==> src/rtl/key_arb_pkg.sv <==
// Shared constants and helpers for the key-matching round-robin arbiter.
package key_arb_pkg;

  localparam int NUM_CH_DEFAULT = 4;
  localparam int KEY_W_DEFAULT  = 4;
  localparam int WAIT_W_DEFAULT = 6;

  // Width of a channel index; never narrower than one bit.
  function automatic int idWidth(input int numCh);
    return (numCh > 1) ? $clog2(numCh) : 1;
  endfunction

endpackage

==> src/rtl/key_match_arbiter_rr_pick.sv <==
// Combinational round-robin picker: first set request at or after ptr_i, circularly.
// ptr_i is expected to stay below NUM_CH; NUM_CH need not be a power of two.
module rr_pick
  import key_arb_pkg::*;
#(
  parameter int NUM_CH = NUM_CH_DEFAULT,
  parameter int ID_W   = idWidth(NUM_CH)
) (
  input  logic [NUM_CH-1:0] req_i,
  input  logic [ID_W-1:0]   ptr_i,
  output logic [ID_W-1:0]   winner_o,
  output logic              found_o
);

  // Walk the channels starting at the pointer and keep the first requester seen.
  always_comb begin
    logic [ID_W:0]   sum;
    logic [ID_W-1:0] idx;
    winner_o = '0;
    found_o  = 1'b0;
    sum      = '0;
    idx      = '0;
    for (int off = 0; off < NUM_CH; off++) begin
      sum = {1'b0, ptr_i} + (ID_W+1)'(off);
      if (sum >= (ID_W+1)'(NUM_CH)) begin
        sum = sum - (ID_W+1)'(NUM_CH);
      end
      idx = sum[ID_W-1:0];
      if (!found_o && req_i[idx]) begin
        found_o  = 1'b1;
        winner_o = idx;
      end
    end
  end

endmodule

==> src/rtl/key_match_arbiter.sv <==
// Multi-channel rotating-key acknowledger: a down-counter sweeps the key space and
// channels whose key matches it are granted one per cycle, round-robin, with a
// registered one-hot ack. Per-channel saturating wait counters flag starvation.
module key_match_arbiter
  import key_arb_pkg::*;
#(
  parameter int NUM_CH = NUM_CH_DEFAULT,
  parameter int KEY_W  = KEY_W_DEFAULT,
  parameter int WAIT_W = WAIT_W_DEFAULT,
  localparam int ID_W  = idWidth(NUM_CH)
) (
  input  logic                    clk,
  input  logic                    rst_n,
  input  logic                    en,
  input  logic [NUM_CH-1:0]       req,
  input  logic [NUM_CH*KEY_W-1:0] req_key,
  output logic [NUM_CH-1:0]       ack,
  output logic                    ack_valid,
  output logic [ID_W-1:0]         ack_id,
  output logic [KEY_W-1:0]        cur_key,
  output logic [NUM_CH-1:0]       timeout
);

  localparam logic [WAIT_W-1:0] WAIT_MAX = '1;
  localparam logic [ID_W-1:0]   LAST_CH  = ID_W'(NUM_CH - 1);

  logic [KEY_W-1:0]  curKey_q, curKey_d;
  logic [NUM_CH-1:0] ack_q, ack_d;
  logic              ackValid_q, ackValid_d;
  logic [ID_W-1:0]   ackId_q, ackId_d;
  logic [ID_W-1:0]   rrPtr_q, rrPtr_d;
  logic [WAIT_W-1:0] wait_q [NUM_CH];
  logic [WAIT_W-1:0] wait_d [NUM_CH];

  logic [NUM_CH-1:0] match;
  logic [ID_W-1:0]   winner;
  logic              found;

  // A channel matches when its key equals the pre-advance sweep value and it was not acked this cycle.
  always_comb begin
    match = '0;
    for (int i = 0; i < NUM_CH; i++) begin
      match[i] = req[i] && (req_key[i*KEY_W +: KEY_W] == curKey_q) && !ack_q[i];
    end
  end

  rr_pick #(
    .NUM_CH (NUM_CH),
    .ID_W   (ID_W)
  ) u_rr_pick (
    .req_i    (match),
    .ptr_i    (rrPtr_q),
    .winner_o (winner),
    .found_o  (found)
  );

  // Next sweep value, grant and pointer; losers are simply dropped until the key comes round again.
  always_comb begin
    curKey_d   = en ? (curKey_q - KEY_W'(1)) : curKey_q;
    ack_d      = '0;
    ackValid_d = found;
    ackId_d    = '0;
    rrPtr_d    = rrPtr_q;
    if (found) begin
      ack_d[winner] = 1'b1;
      ackId_d       = winner;
      rrPtr_d       = (winner == LAST_CH) ? '0 : (winner + ID_W'(1));
    end
  end

  // Wait counters clear on idle or grant (clear wins) and otherwise count up to saturation.
  always_comb begin
    for (int i = 0; i < NUM_CH; i++) begin
      wait_d[i] = wait_q[i];
      if (!req[i] || ack_q[i]) begin
        wait_d[i] = '0;
      end else if (wait_q[i] != WAIT_MAX) begin
        wait_d[i] = wait_q[i] + WAIT_W'(1);
      end
    end
  end

  // Starvation flag comes straight from the saturated counter register.
  always_comb begin
    for (int i = 0; i < NUM_CH; i++) begin
      timeout[i] = (wait_q[i] == WAIT_MAX);
    end
  end

  // Sweep counter starts at all-ones so the first enabled edge walks downward from the top.
  always_ff @(posedge clk or negedge rst_n) begin
    if (!rst_n) begin
      curKey_q <= '1;
    end else begin
      curKey_q <= curKey_d;
    end
  end

  // Grant outputs and round-robin pointer are registered so there is no req-to-ack combinational path.
  always_ff @(posedge clk or negedge rst_n) begin
    if (!rst_n) begin
      ack_q      <= '0;
      ackValid_q <= 1'b0;
      ackId_q    <= '0;
      rrPtr_q    <= '0;
    end else begin
      ack_q      <= ack_d;
      ackValid_q <= ackValid_d;
      ackId_q    <= ackId_d;
      rrPtr_q    <= rrPtr_d;
    end
  end

  // Per-channel wait counter state.
  always_ff @(posedge clk or negedge rst_n) begin
    if (!rst_n) begin
      for (int i = 0; i < NUM_CH; i++) begin
        wait_q[i] <= '0;
      end
    end else begin
      for (int i = 0; i < NUM_CH; i++) begin
        wait_q[i] <= wait_d[i];
      end
    end
  end

  assign ack       = ack_q;
  assign ack_valid = ackValid_q;
  assign ack_id    = ackId_q;
  assign cur_key   = curKey_q;

endmodule

==> config.mk <==
export PLATFORM = asap7
export DESIGN_NAME = key_match_arbiter
export DESIGN_NICKNAME = d
export VERILOG_FILES = /design/src/rtl/key_arb_pkg.sv /design/src/rtl/key_match_arbiter_rr_pick.sv /design/src/rtl/key_match_arbiter.sv
export SDC_FILE = /design/constraint.sdc
export NUM_CORES = 1
export LEC_CHECK = 0
export ABC_AREA = 1
export BUFFER_PORTS_ARGS = -buffer_cell BUFx4_ASAP7_75t_R
export CORE_MARGIN = 1
export CORE_UTILIZATION = 45
export CORNER = TC
export DETAILED_ROUTE_END_ITERATION = 8
export PLACE_DENSITY = 0.64
export SYNTH_ARGS = -nofsm -noshare
export SYNTH_HDL_FRONTEND = slang
export SYNTH_SLANG_ARGS = --single-unit
==> constraint.sdc <==
# times in ps, capacitances in fF
create_clock -name clk -period 460 [get_ports clk]
set_input_delay 69 -clock clk [delete_from_list [all_inputs] [get_ports clk]]
set_output_delay 69 -clock clk [all_outputs]
set_load 2 [all_outputs]
**Word-level counts from Yosys, hierarchy flattened**

Cells that the tools add are included.
Widths: inputs -> output; s select.

- Order comparisons: 10
- Add/subtract/negate cells: 13
- Reduce and logical (&&, ||, !) cells: 31
- Multiplexer cells: 33
- Eq/ne operators: 13

Operator list:

| operator | number |
|---|---|
| $mux 6 | 8 |
| $add 6x1->6 const B | 4 |
| $eq 6x6->1 const B | 4 |
| $ne 6x6->1 const B | 4 |
| $mux 2 | 10 |
| $eq 4x4->1 | 4 |
| $lt 2x3->1 const B | 5 |
| $logic_and 1x1->1 | 12 |
| $logic_not 1->1 | 11 |
| $ge 3x3->1 const B | 3 |
| $mux 1 | 9 |
| $bmux 1 s2 | 4 |
| $reduce_bool 2->1 | 4 |
| $sub 2x1->2 const B | 4 |
| $add 2x2->3 const B | 2 |
| $logic_or 1x1->1 | 4 |
| $mux 4 | 1 |
| $sub 4x1->4 const B | 1 |
| $add 2x1->3 const B | 1 |
| $ge 2x3->1 const B | 1 |
| $add 2x1->2 const B | 1 |
| $demux 1 s2 | 1 |
| $eq 2x2->1 const B | 1 |
| $ge 2x1->1 const B | 1 |

- Register bits: 37

**Logic depth before layout (Yosys ltp)**

Gate-level depths: netlist (run 1).

- Depth after elaboration: 20
- Depth in mapped cells: 13

**Cells and area by module**

From an unflattened synthesis (run 1), not the netlist that was laid out.

- Cells, all modules: 243
- Area, all modules: 36.814 µm²

By module, submodules not included:

| module | instances | sequential area each (µm²) | area an instance (µm²) | cells an instance |
|---|---|---|---|---|
| key_match_arbiter | 1 | 14.026 | 31.230 | 195 |
| rr_pick | 1 | 0.000 | 5.584 | 48 |

**Least setup slack after synthesis (run 1)**

Ideal clock, no wire load.

- Kind: reg2reg
- Start: register curKey_q[0] (netlist: cur_key[0])
- End: register rrPtr_q[1]
- Arrival time: 307.8 ps
- Path buffers: 1
- Path slack: 125.4 ps
- Stages on the path, launching flop included: 12
- Cell sequence: DFFASRHQNx1 BUFx12f XOR2x2 NAND3x2 OAI21x1 NAND2x2 NAND2x2 NAND2x2 NOR2x1 OAI21x1 NAND2x1 NAND3x2

- Word-level cells in the longest chain between the ends: 17

RTL lines:

| element | RTL line | RTL |
|---|---|---|
| start: declaration | key_match_arbiter.sv:27 | `logic [KEY_W-1:0] curKey_q, curKey_d;` |
| start signal: assignment | key_match_arbiter.sv:95 | `curKey_q <= curKey_d;` |
| $eq 4x4->1 | key_match_arbiter.sv:43 | `match[i] = req[i] && (req_key[i*KEY_W +: KEY_W] == curKey_q) && !ack_q[i];` |
| $logic_and 1x1->1 (2 in series) | key_match_arbiter.sv:43 |  |
| $bmux 1 s2 | key_match_arbiter_rr_pick.sv:29 | `if (!found_o && req_i[idx]) begin` |
| $mux 1 (not written as such) | key_match_arbiter_rr_pick.sv:29 |  |
| $mux 1 | key_match_arbiter_rr_pick.sv:29 |  |
| $logic_not 1->1 | key_match_arbiter_rr_pick.sv:29 |  |
| $logic_and 1x1->1 | key_match_arbiter_rr_pick.sv:29 |  |
| $mux 1 | key_match_arbiter_rr_pick.sv:29 |  |
| $logic_not 1->1 | key_match_arbiter_rr_pick.sv:29 |  |
| $logic_and 1x1->1 | key_match_arbiter_rr_pick.sv:29 |  |
| $mux 1 | key_match_arbiter_rr_pick.sv:29 |  |
| $logic_not 1->1 | key_match_arbiter_rr_pick.sv:29 |  |
| $logic_and 1x1->1 | key_match_arbiter_rr_pick.sv:29 |  |
| $mux 2 | key_match_arbiter_rr_pick.sv:29 |  |
| $add 2x1->2 / $eq 2x2->1 (equally long branches) | key_match_arbiter.sv:67 | `rrPtr_d = (winner == LAST_CH) ? '0 : (winner + ID_W'(1));` |
| $mux 2 | key_match_arbiter.sv:67 |  |
| end signal: assignment | key_match_arbiter.sv:110 | `rrPtr_q <= rrPtr_d;` |
| end: declaration | key_match_arbiter.sv:31 | `logic [ID_W-1:0] rrPtr_q, rrPtr_d;` |

Parallel ways exist; a longest one is shown, timed or not. The select of a mux whose other input is x is not followed.
A chain may end at the register's enable or synchronous reset.

**Final worst setup path (run 1)**

- Start: register curKey_q[0] (netlist: cur_key[0])
- End: register rrPtr_q[0]

The elaborated chain is that of the path after synthesis.

==> run metrics, run 1 <==
Core Rows 33; post_cts resized 0; Max VDD drop around 3.1 mV; total CTS buffers 5; Worst EP required 497 ps; DRC violations left 0; GP Congestion a little over 0.5; post-route clock period utilization 82.2%; Core Box Area approximately 82 sq um; fraction of layout cells with a size suffix above 1 between 30% and 40%; r2r setup slk 82 ps; Worst EP arrival a little over 400 ps; predominant post-synthesis flop cell DFFASRHQNx1; Max Freq 2.64 GHz; Initial Util approximately 47%; ys async rst share 100%; status complete, no violations; routed via count 2403; Crit Path Class reg -> reg; Port Buffers 37; FILL cells 455; Clock transition at path regs ~34 ps; Pwr per Cell Area 13400 nW/um^2; Setup Viol. Count Final 0; Mapped Area 38.2 sq um; Place WS roughly 80 ps; gr ovfl total 0; CP Cell Sequence XOR2x2 > NAND3x2 > OAI21x1 > NAND2x2 > NAND2x2 > NAND2x2 > NOR2x1 > OAI21x1 > INVx4 > OA21x2 > INVx3; dpl hpwl 515 um; Ys Warns 1; cell family with most CP delay flip-flops; critical path buffer and inverter count 2; most frequent cells in the layout INVx1 (44), DFFASRHQNx1 (37), TIEHIx1 (37), BUFx4 (37), NAND2x1 (23); n_diodes 0; drt first pass iters 3; Syn Area/Cell about 0.14 sq um; maximum fanout along the worst path 9; WP depth 11; Fin. Hold Viols 0; Worst-Margin Slew between 100 and 150 ps; commonest non-fill, non-tap cell in the layout INVx1; H-tree depth 2; Final Critical Period approximately 380 ps; first-pass GRT wire length ~1000 um; WL per Instance 1.50 um; Layout Area Growth over Synthesis 18.6%; unrepaired setup endpoints after global routing no; worst-skew pair later-pin latency between 50 and 60 ps; nets@finish 371; Final WS setup between 80 and 90 ps; Maximum Capacitance Violations 0; Root Buffer BUFx2; Crit-path slowest cell DFFASRHQNx1; Vert. Die Dim approximately 11 um; R2R Path End rrPtr_q[0]; Placed Area roughly 45 sq um; worst r2r path cells 11; CTS max path bufs 2; Setup Total Neg Slack 0 ps; clock skew around 6.2 ps; WL final ~620 um; Detail Route Antenna Nets 0; multi-input logic area between 20 and 25 sq um; post-layout instance area 45.4 sq um; largest net degree at the start of global routing 38; CTS tree built; register bit total from synthesis 37; Die W approximately 11 um; die area approximately 130 sq um; Reg-to-Reg Start cur_key[0]; FF/Latch Area approximately 14 sq um; postcts setup bufs 0; Detailed Route Iter0 Violations 30; cells after synthesis 276; most used cell along the critical path NAND2x2; GRT Overall Usage 6.48%; worst min-delay path category in -> async; Post-CTS Hold Fix Bufs 0; vias in the first global route 2387; LEAKAGE slightly above 30 nW; CP Capture Type flip-flop; Slew HR between 60% and 70%; Via density ~5.8; IO Pins 38; Seq/Total Area, Yosys between 30% and 40%; CTS sink count 37; crit start category flip-flop; library cells used by synthesis 33; max incr delay on CP about 110 ps; max-slew violations 0
## synthesized netlist by cell type, types with 4 or more instances
cell	n	area [sq um]
NAND2x1	23	2.01
AND2x2	10	0.875
BUFx2	4	0.292
INVx2	4	0.233
NAND2x2	7	1.02
AND3x1	14	1.22
DFFASRHQNx1	37	14.0
OAI21x1	18	2.10
INVx1	44	1.92
OA21x2	8	0.816
NOR2x1	19	1.66
OA211x2	4	0.467
AO21x1	10	0.875
NAND3x1	8	1.28
XOR2x2	21	3.37
AOI21x1	17	1.98
## worst max path at each step
| stage | startpoint | endpoint | slack [ps] |
|---|---|---|---|
| 5_1_grt | cur_key[0] | rrPtr_q[0] | 68 |
| 6_report | cur_key[0] | rrPtr_q[0] | 82 |
| 3_5_place_dp | cur_key[0] | rrPtr_q[1] | 80 |
| 4_1_cts | cur_key[0] | rrPtr_q[0] | 81 |
| 2_1_floorplan | cur_key[0] | rrPtr_q[1] | 125 |
| 3_3_place_gp | cur_key[0] | rrPtr_q[1] | 88 |
## registers in the layout, summed over array words and instances (netlist names)
| register | count |
|---|---|
| ack_id | 2 |
| cur_key | 4 |
| rrPtr_q | 2 |
| wait_q | 24 |
| ack_valid | 1 |
| ack | 4 |
## stage by stage
step	hold slack (ps)	power (mW)	utilization, %	instances
after detailed placement	69.1	0.553	54.4	407
final	21.4	0.610	55.5	415
after floorplan	42.3	0.509	-	312
after CTS	24.7	0.614	55.5	415
after global placement	68.6	0.551	54.4	407
after global routing	22.0	0.638	55.5	415
## where the power goes
part | total (mW) | switching, mW | leakage [nW] | internal [mW]
Combinational | 0.404 | 0.241 | 23.9 | 0.163
Sequential | 0.143 | 0.0358 | 5.77 | 0.107
Clock | 0.0625 | 0.0312 | 1.02 | 0.0313
Total | 0.610 | 0.308 | 30.7 | 0.301
## worst register-to-register path: stages (launching register included)
cell and delay [ps]:
DFFASRHQNx1 105, XOR2x2 56, NAND3x2 20, OAI21x1 26
NAND2x2 28, NAND2x2 16, NAND2x2 18, NOR2x1 14
OAI21x1 30, INVx4 16, OA21x2 28, INVx3 7
## metal layers
layer,wire (um),GRT usage [%],up-vias,part of all wire (%)
M1,-,-,970,-
M2,240,14.0,1310,39
M3,316,13.3,96,51
M4,39,1.81,27,6.3
M5,25,2.41,0,4.0
M6,0,0,0,0
M7,0,0,-,0
## layout make-up
type / count / share of cell area (%)
multi-input combinational: 178 / 45.6
clock buffer: 8 / 1.86
timing repair buffer: 38 / 8.52
inverter: 51 / 5.30
tie: 37 / 3.57
sequential: 37 / 30.9
tap: 66 / 4.24
## cell families (layout without fill, tap and decap cells)
kind of cell    count (synthesis)  count (layout)  synth area share, %
buf+inv                        60              97                 9.11
simple gates                   94              94                 26.5
flops                          37              37                 36.7
other cells                     1              37                0.114
compound gates                 60              60                 17.5
xor+xnor                       24              24                 10.1
(Power assumes the default switching activity.)
==> run 2: changes to the inputs <==
Clock period 460 ps to 370 ps, I/O delays scaled along.
==> run metrics, run 2 (synthesis gave the netlist of run 1 again) <==
Final Critical Period 351 ps (-27.3 ps); Maximum Capacitance Violations 0 (unchanged); die area 126 sq um (unchanged); WL final 619 um (-0.48%); Slew HR 68.7% (+1.4 points); CTS tree built; Core Rows 33 (unchanged); Detailed Route Iter0 Violations 56 (+87%); Worst-Margin Slew 100 ps (-4.43 ps); worst hold slack 9.19 ps (-12.2 ps); GRT Overall Usage 6.33% (-0.15 points); largest net degree at the start of global routing 38 (unchanged); Port Buffers 37 (unchanged); IO Pins 38 (unchanged); vias in the first global route 2278 (-4.6%); post_cts resized 0 (unchanged); M4 WL 40 um (+2.6%); top register by number of flip-flops wait_q; placed cell count 411 (+0.98%); CTS max path bufs 2 (unchanged); Die W 11.2 um (unchanged); Finished Layout Cells 421 (+1.4%); Placed Area 44.9 sq um (+0.79%); CTS sink count 37 (unchanged); commonest non-fill, non-tap cell in the layout INVx1; first-pass GRT wire length 1010 um (-3.4%); gr ovfl total 0 (unchanged); drt first pass iters 2 (-1); Final WS setup 19.1 ps (-62.7 ps); WL per Instance 1.47 um (-1.9%); Fin. Hold Viols 0 (unchanged); Core Box Area 81.8 sq um (unchanged); Largest register FFs 24 (unchanged); unrepaired setup endpoints after global routing no; global route hottest layer M2; Layout Utilization 56.1% (+0.59 points); GP Congestion 0.515 (+0.86%); Root Buffer BUFx2; GR Util M4 1.81% (unchanged); status complete, no violations; Via density 5.83 (+0.63%); Vert. Die Dim 11.2 um (unchanged); M3 wire length 302 um (-4.4%); dpl hpwl 516 um (+0.23%); crit start category flip-flop; Max VDD drop 4.16 mV (+34%); FILL cells 467 (+2.6%); Total Power 0.764 mW (+25%); n_diodes 0 (unchanged); Post-CTS Hold Fix Bufs 0 (unchanged); grt M2 use 14.3% (+0.27 points); Layout Area Growth over Synthesis 19.9%; LEAKAGE 31.2 nW (+1.7%); fraction of layout cells with a size suffix above 1 33.2% (+1.1 points); max-slew violations 0 (unchanged); nets@finish 377 (+1.6%); worst min-delay path category in -> async; Pwr per Cell Area 16700 nW/um^2 (+24%); Worst EP arrival 388 ps (-27 ps); M2 WL 247 um (+2.9%); maximum fanout along the worst path 4 (-5); Crit Path Class reg -> reg; CP Capture Type flip-flop; M3 usage 12.2% (-1.1 points); Initial Util 46.8% (unchanged); most frequent cells in the layout INVx1 (44), DFFASRHQNx1 (37), TIEHIx1 (37), BUFx4 (37), NAND2x1 (23); Setup Viol. Count Final 0 (unchanged); post-layout instance area 45.9 sq um (+1.1%); worst-skew pair later-pin latency 53 ps (about the same); H-tree depth 2 (unchanged); post-route clock period utilization 94.8% (+13 points); Clock transition at path regs 33 ps (about the same); total CTS buffers 5 (unchanged); Max Freq 2.85 GHz (+7.8%); Worst EP required 407 ps (-90 ps); DRC violations left 0 (unchanged); Detail Route Antenna Nets 0 (unchanged); clock skew 5.75 ps (-0.454 ps); routed via count 2453 (+2.1%); Setup Total Neg Slack 0 ps (unchanged); Place WS 3.55 ps (-76.7 ps)
[run 2: report_power, final]
group	total [mW]	leakage (nW)	internal, mW	switching (mW)
Combinational	0.540	24.7	0.217	0.324
Sequential	0.158	5.77	0.134	0.0244
Clock	0.0655	0.725	0.0265	0.0390
Total	0.764	31.2	0.377	0.387
[run 2: worst max-delay path, stage by stage (launching register included)]
cell         delay, ps
DFFASRHQNx1         74
BUFx3               32
INVx4               10
AOI21x1             10
NAND2x1             23
OAI21x1             29
NAND2x2             28
NAND2x2             16
NAND2x2             18
NOR2x1              14
OAI21x1             31
INVx4               15
OA21x2              28
INVx3                7
[run 2: per-layer routing]
layer  vias to the layer above  part of all wire [%]
M7                           -                     0
M6                           0                     0
M5                           0                   4.7
M4                          27                   6.5
M3                          96                    49
M2                        1348                    40
M1                         982                     -
[run 2: cell type report]
type	count	area, sq um	share of cell area (%)
Timing Repair Buffer	44	4.51	9.83
Inverter	51	2.41	5.25
Clock buffer	7	0.612	1.34
Multi-Input combinational cell	178	20.7	45.1
Tap cell	66	1.92	4.20
Sequential cell	37	14.0	30.6
Clock inverter	1	0.0729	0.159
Tie cell	37	1.62	3.53
[run 2: final timing paths]
| kind | startpoint | endpoint | slack [ps] | cells after the start |
|---|---|---|---|---|
| setup / recovery | cur_key[0] | rrPtr_q[0] | 19 | 13 |
| hold reg to reg | wait_q[14] | wait_q[14] | 67 | 1 |
| setup reg to reg | cur_key[0] | rrPtr_q[0] | 19 | 13 |
| max in group asynchronous | rst_n | cur_key[1] | 296 | 1 |
| min in group clk | en | cur_key[0] | 34 | 2 |
| hold / removal | rst_n | ack_id[1] | 9 | 1 |
[run 2: what timing repair did]
| item | in CTS | in global routing |
|---|---|---|
| setup endpoints to repair | 0 | 3 |
| hold endpoints to repair | 0 | 0 |
| setup buffers | 0 | 2 |
==> run 3: changes to the inputs <==
Settings changed: CORE_UTILIZATION 45 to 30, CTS_BUF_LIST set to BUFx16f_ASAP7_75t_R, PLACE_DENSITY 0.64 to 0.48.
Clock period 370 ps to 296 ps, I/O delays scaled along.
==> run metrics, run 3 (synthesis gave the netlist of run 1 again) <==
CTS sink count 37 (unchanged); IO Pins 38 (unchanged); top register by number of flip-flops wait_q; clock power share 14.8% (+6.2 points); critical path buffer and inverter count 2 (-2); DRC violations left 0 (unchanged); total CTS buffers 5 (unchanged); CP Cell Sequence BUFx6f > AND2x4 > OR3x1 > OAI21x1 > AOI22x1 > BUFx3 > NOR2x1 > AOI21x1 > NAND2x2 > NAND2x1 > NAND3x2; Setup Total Neg Slack -276 ps (-276 ps); maximum fanout along the worst path 6 (+2); die area 177 sq um (+40%); max-slew violations 0 (unchanged); LEAKAGE 38.3 nW (+23%); Combinational Power Share 69.8% (-1.0 points); first-pass GRT wire length 1170 um (+16%); drt first pass iters 2 (unchanged); Slew HR 67.8% (-0.94 points); clock skew 2.37 ps (-3.38 ps); largest net degree at the start of global routing 38 (unchanged); GP Congestion 0.522 (+1.4%); fraction of layout cells with a size suffix above 1 40.9% (+7.7 points); M4 WL 34 um (-15%); crit start category flip-flop; register share of total power 15.5% (-5.2 points); cell family with most CP delay simple AND/OR/NAND/NOR gates; critical path startpoint cur_key[1]; FILL cells 671 (+44%); WL final 694 um (+12%); M2 WL 297 um (+20%); gr ovfl total 0 (unchanged); Detailed Route Iter0 Violations 54 (-3.6%); CP Capture Type flip-flop; worst min-delay path category in -> async; Detail Route Antenna Nets 0 (unchanged); Fin. Hold Viols 0 (unchanged); H-tree depth 2 (unchanged); Final WS setup -40.9 ps (-60.0 ps); GRT Overall Usage 5.12% (-1.2 points); M3 wire length 334 um (+11%); WL per Instance 1.45 um (-1.3%); worst-skew pair later-pin latency 40 ps (-13 ps); Layout Area Growth over Synthesis 34.3%; sw frac 43.3% (-7.4 points); dpl hpwl 578 um (+12%); Port Buffers 37 (unchanged); CTS max path bufs 2 (unchanged); Pwr per Cell Area 24300 nW/um^2 (+46%); Root Buffer BUFx16f; n_diodes 0 (unchanged); Clock transition at path regs 11 ps (-23 ps); Worst-Margin Slew 103 ps (+3.01 ps); failing checks negative setup slack; vias in the first global route 2543 (+12%); CTS tree built; Post-CTS Hold Fix Bufs 0 (unchanged); Die W 13.3 um (+18%); unrepaired setup endpoints after global routing yes; commonest non-fill, non-tap cell in the layout INVx1; Max Freq 2.97 GHz (+4.2%); Worst EP required 316 ps (-91 ps); Max VDD drop 8.36 mV (+100%); Final Critical Period 337 ps (-14.0 ps); Largest register FFs 24 (unchanged); Initial Util 30.8% (-16 points); Vert. Die Dim 13.3 um (+18%); Via density 5.43 (-6.8%); routed via count 2596 (+5.8%); max incr delay on CP 63 ps (-11 ps); Crit Path Class reg -> reg; Reg-to-Reg Start cur_key[1]; Core Rows 41 (+24%); Finished Layout Cells 478 (+14%); Worst EP arrival 357 ps (-31 ps); post-route clock period utilization 114% (+19 points); Crit-path slowest cell DFFASRHQNx1; Setup Viol. Count Final 8 (+8); Maximum Capacitance Violations 0 (unchanged); placed cell count 468 (+14%); Int Pwr 0.708 mW (+88%); Switch Pwr 0.540 mW (+40%); Layout Utilization 41.3% (-15 points); status finished, violations left; nets@finish 418 (+11%); Core Box Area 124 sq um (+52%); most frequent cells in the layout INVx1 (43), BUFx3 (42), DFFASRHQNx1 (37), TIEHIx1 (37), BUFx4 (37)
## run 3: cell types whose count changed in the layout (fill, tap and decap cells not counted), sizes merged
cell  change
BUF      +39
INV       +2
## run 3: per-layer routing
metal | part of all wire, % | GRT usage [%] | up-vias
M7 | 0 | 0 | -
M6 | 0 | 0 | 0
M5 | 3.9 | 1.95 | 0
M4 | 4.9 | 1.52 | 27
M3 | 48 | 9.78 | 73
M2 | 43 | 12.0 | 1433
M1 | - | - | 1063
## run 3: path summary, 6_finish.rpt
| path | cells past startpoint | to | slack, ps |
|---|---|---|---|
| setup reg to reg | 11 | rrPtr_q[1] | -41 |
| setup / recovery | 11 | rrPtr_q[1] | -41 |
| max in group asynchronous | 1 | cur_key[1] | 227 |
| hold / removal | 1 | wait_q[1] | 20 |
| min in group clk | 2 | cur_key[0] | 40 |
| hold reg to reg | 2 | wait_q[13] | 70 |
## run 3: worst reg2reg max path, stage delays in order (launching register included)
cell and delay, ps:
DFFASRHQNx1 63, BUFx6f 27, AND2x4 20, OR3x1 34
OAI21x1 34, AOI22x1 27, BUFx3 27, NOR2x1 12
AOI21x1 16, NAND2x2 16, NAND2x1 20, NAND3x2 20
## run 3: cell type report
type / count / area, sq um / share of cell area, %
repair buffers: 85 / 8.33 / 16.2
clock inverters: 3 / 0.204 / 0.398
flip-flops and latches: 37 / 14.0 / 27.3
multi-input cells: 178 / 20.8 / 40.4
clock buffers: 5 / 1.60 / 3.12
well taps: 82 / 2.39 / 4.66
tie cells: 37 / 1.62 / 3.15
inverters: 51 / 2.42 / 4.71
## run 3: what timing repair did
item | 4_1_cts | 5_1_grt
endpoints found under the hold margin | 0 | 0
setup buffers | 2 | 1
setup endpoints to repair | 9 | 10
pin swaps | 9 | 3
gates resized for setup | 3 | 1
## run 3: power groups by stage
stage | Clock [mW] | Sequential, mW | Combinational (mW)
final | 0.185 | 0.193 | 0.871
after global routing | 0.192 | 0.196 | 0.913
after CTS | 0.187 | 0.194 | 0.872
after detailed placement | 0 | 0.196 | 0.856
after global placement | 0 | 0.195 | 0.857
after floorplan | 0 | 0.195 | 0.594
## run 3: per-stage QoR
| stage | setup WS (ps) | hold WS (ps) | total power, mW | cell area [sq um] |
|---|---|---|---|---|
| 2_1_floorplan | -37.3 | 17.7 | 0.789 | 39.8 |
| 3_3_place_gp | -43.9 | 67.1 | 1.05 | 49.2 |
| 3_5_place_dp | -48.7 | 66.9 | 1.05 | 49.2 |
| 4_1_cts | -42.4 | 22.5 | 1.25 | 51.2 |
| 5_1_grt | -53.8 | 22.0 | 1.30 | 51.4 |
| 6_report | -40.9 | 20.3 | 1.25 | 51.4 |
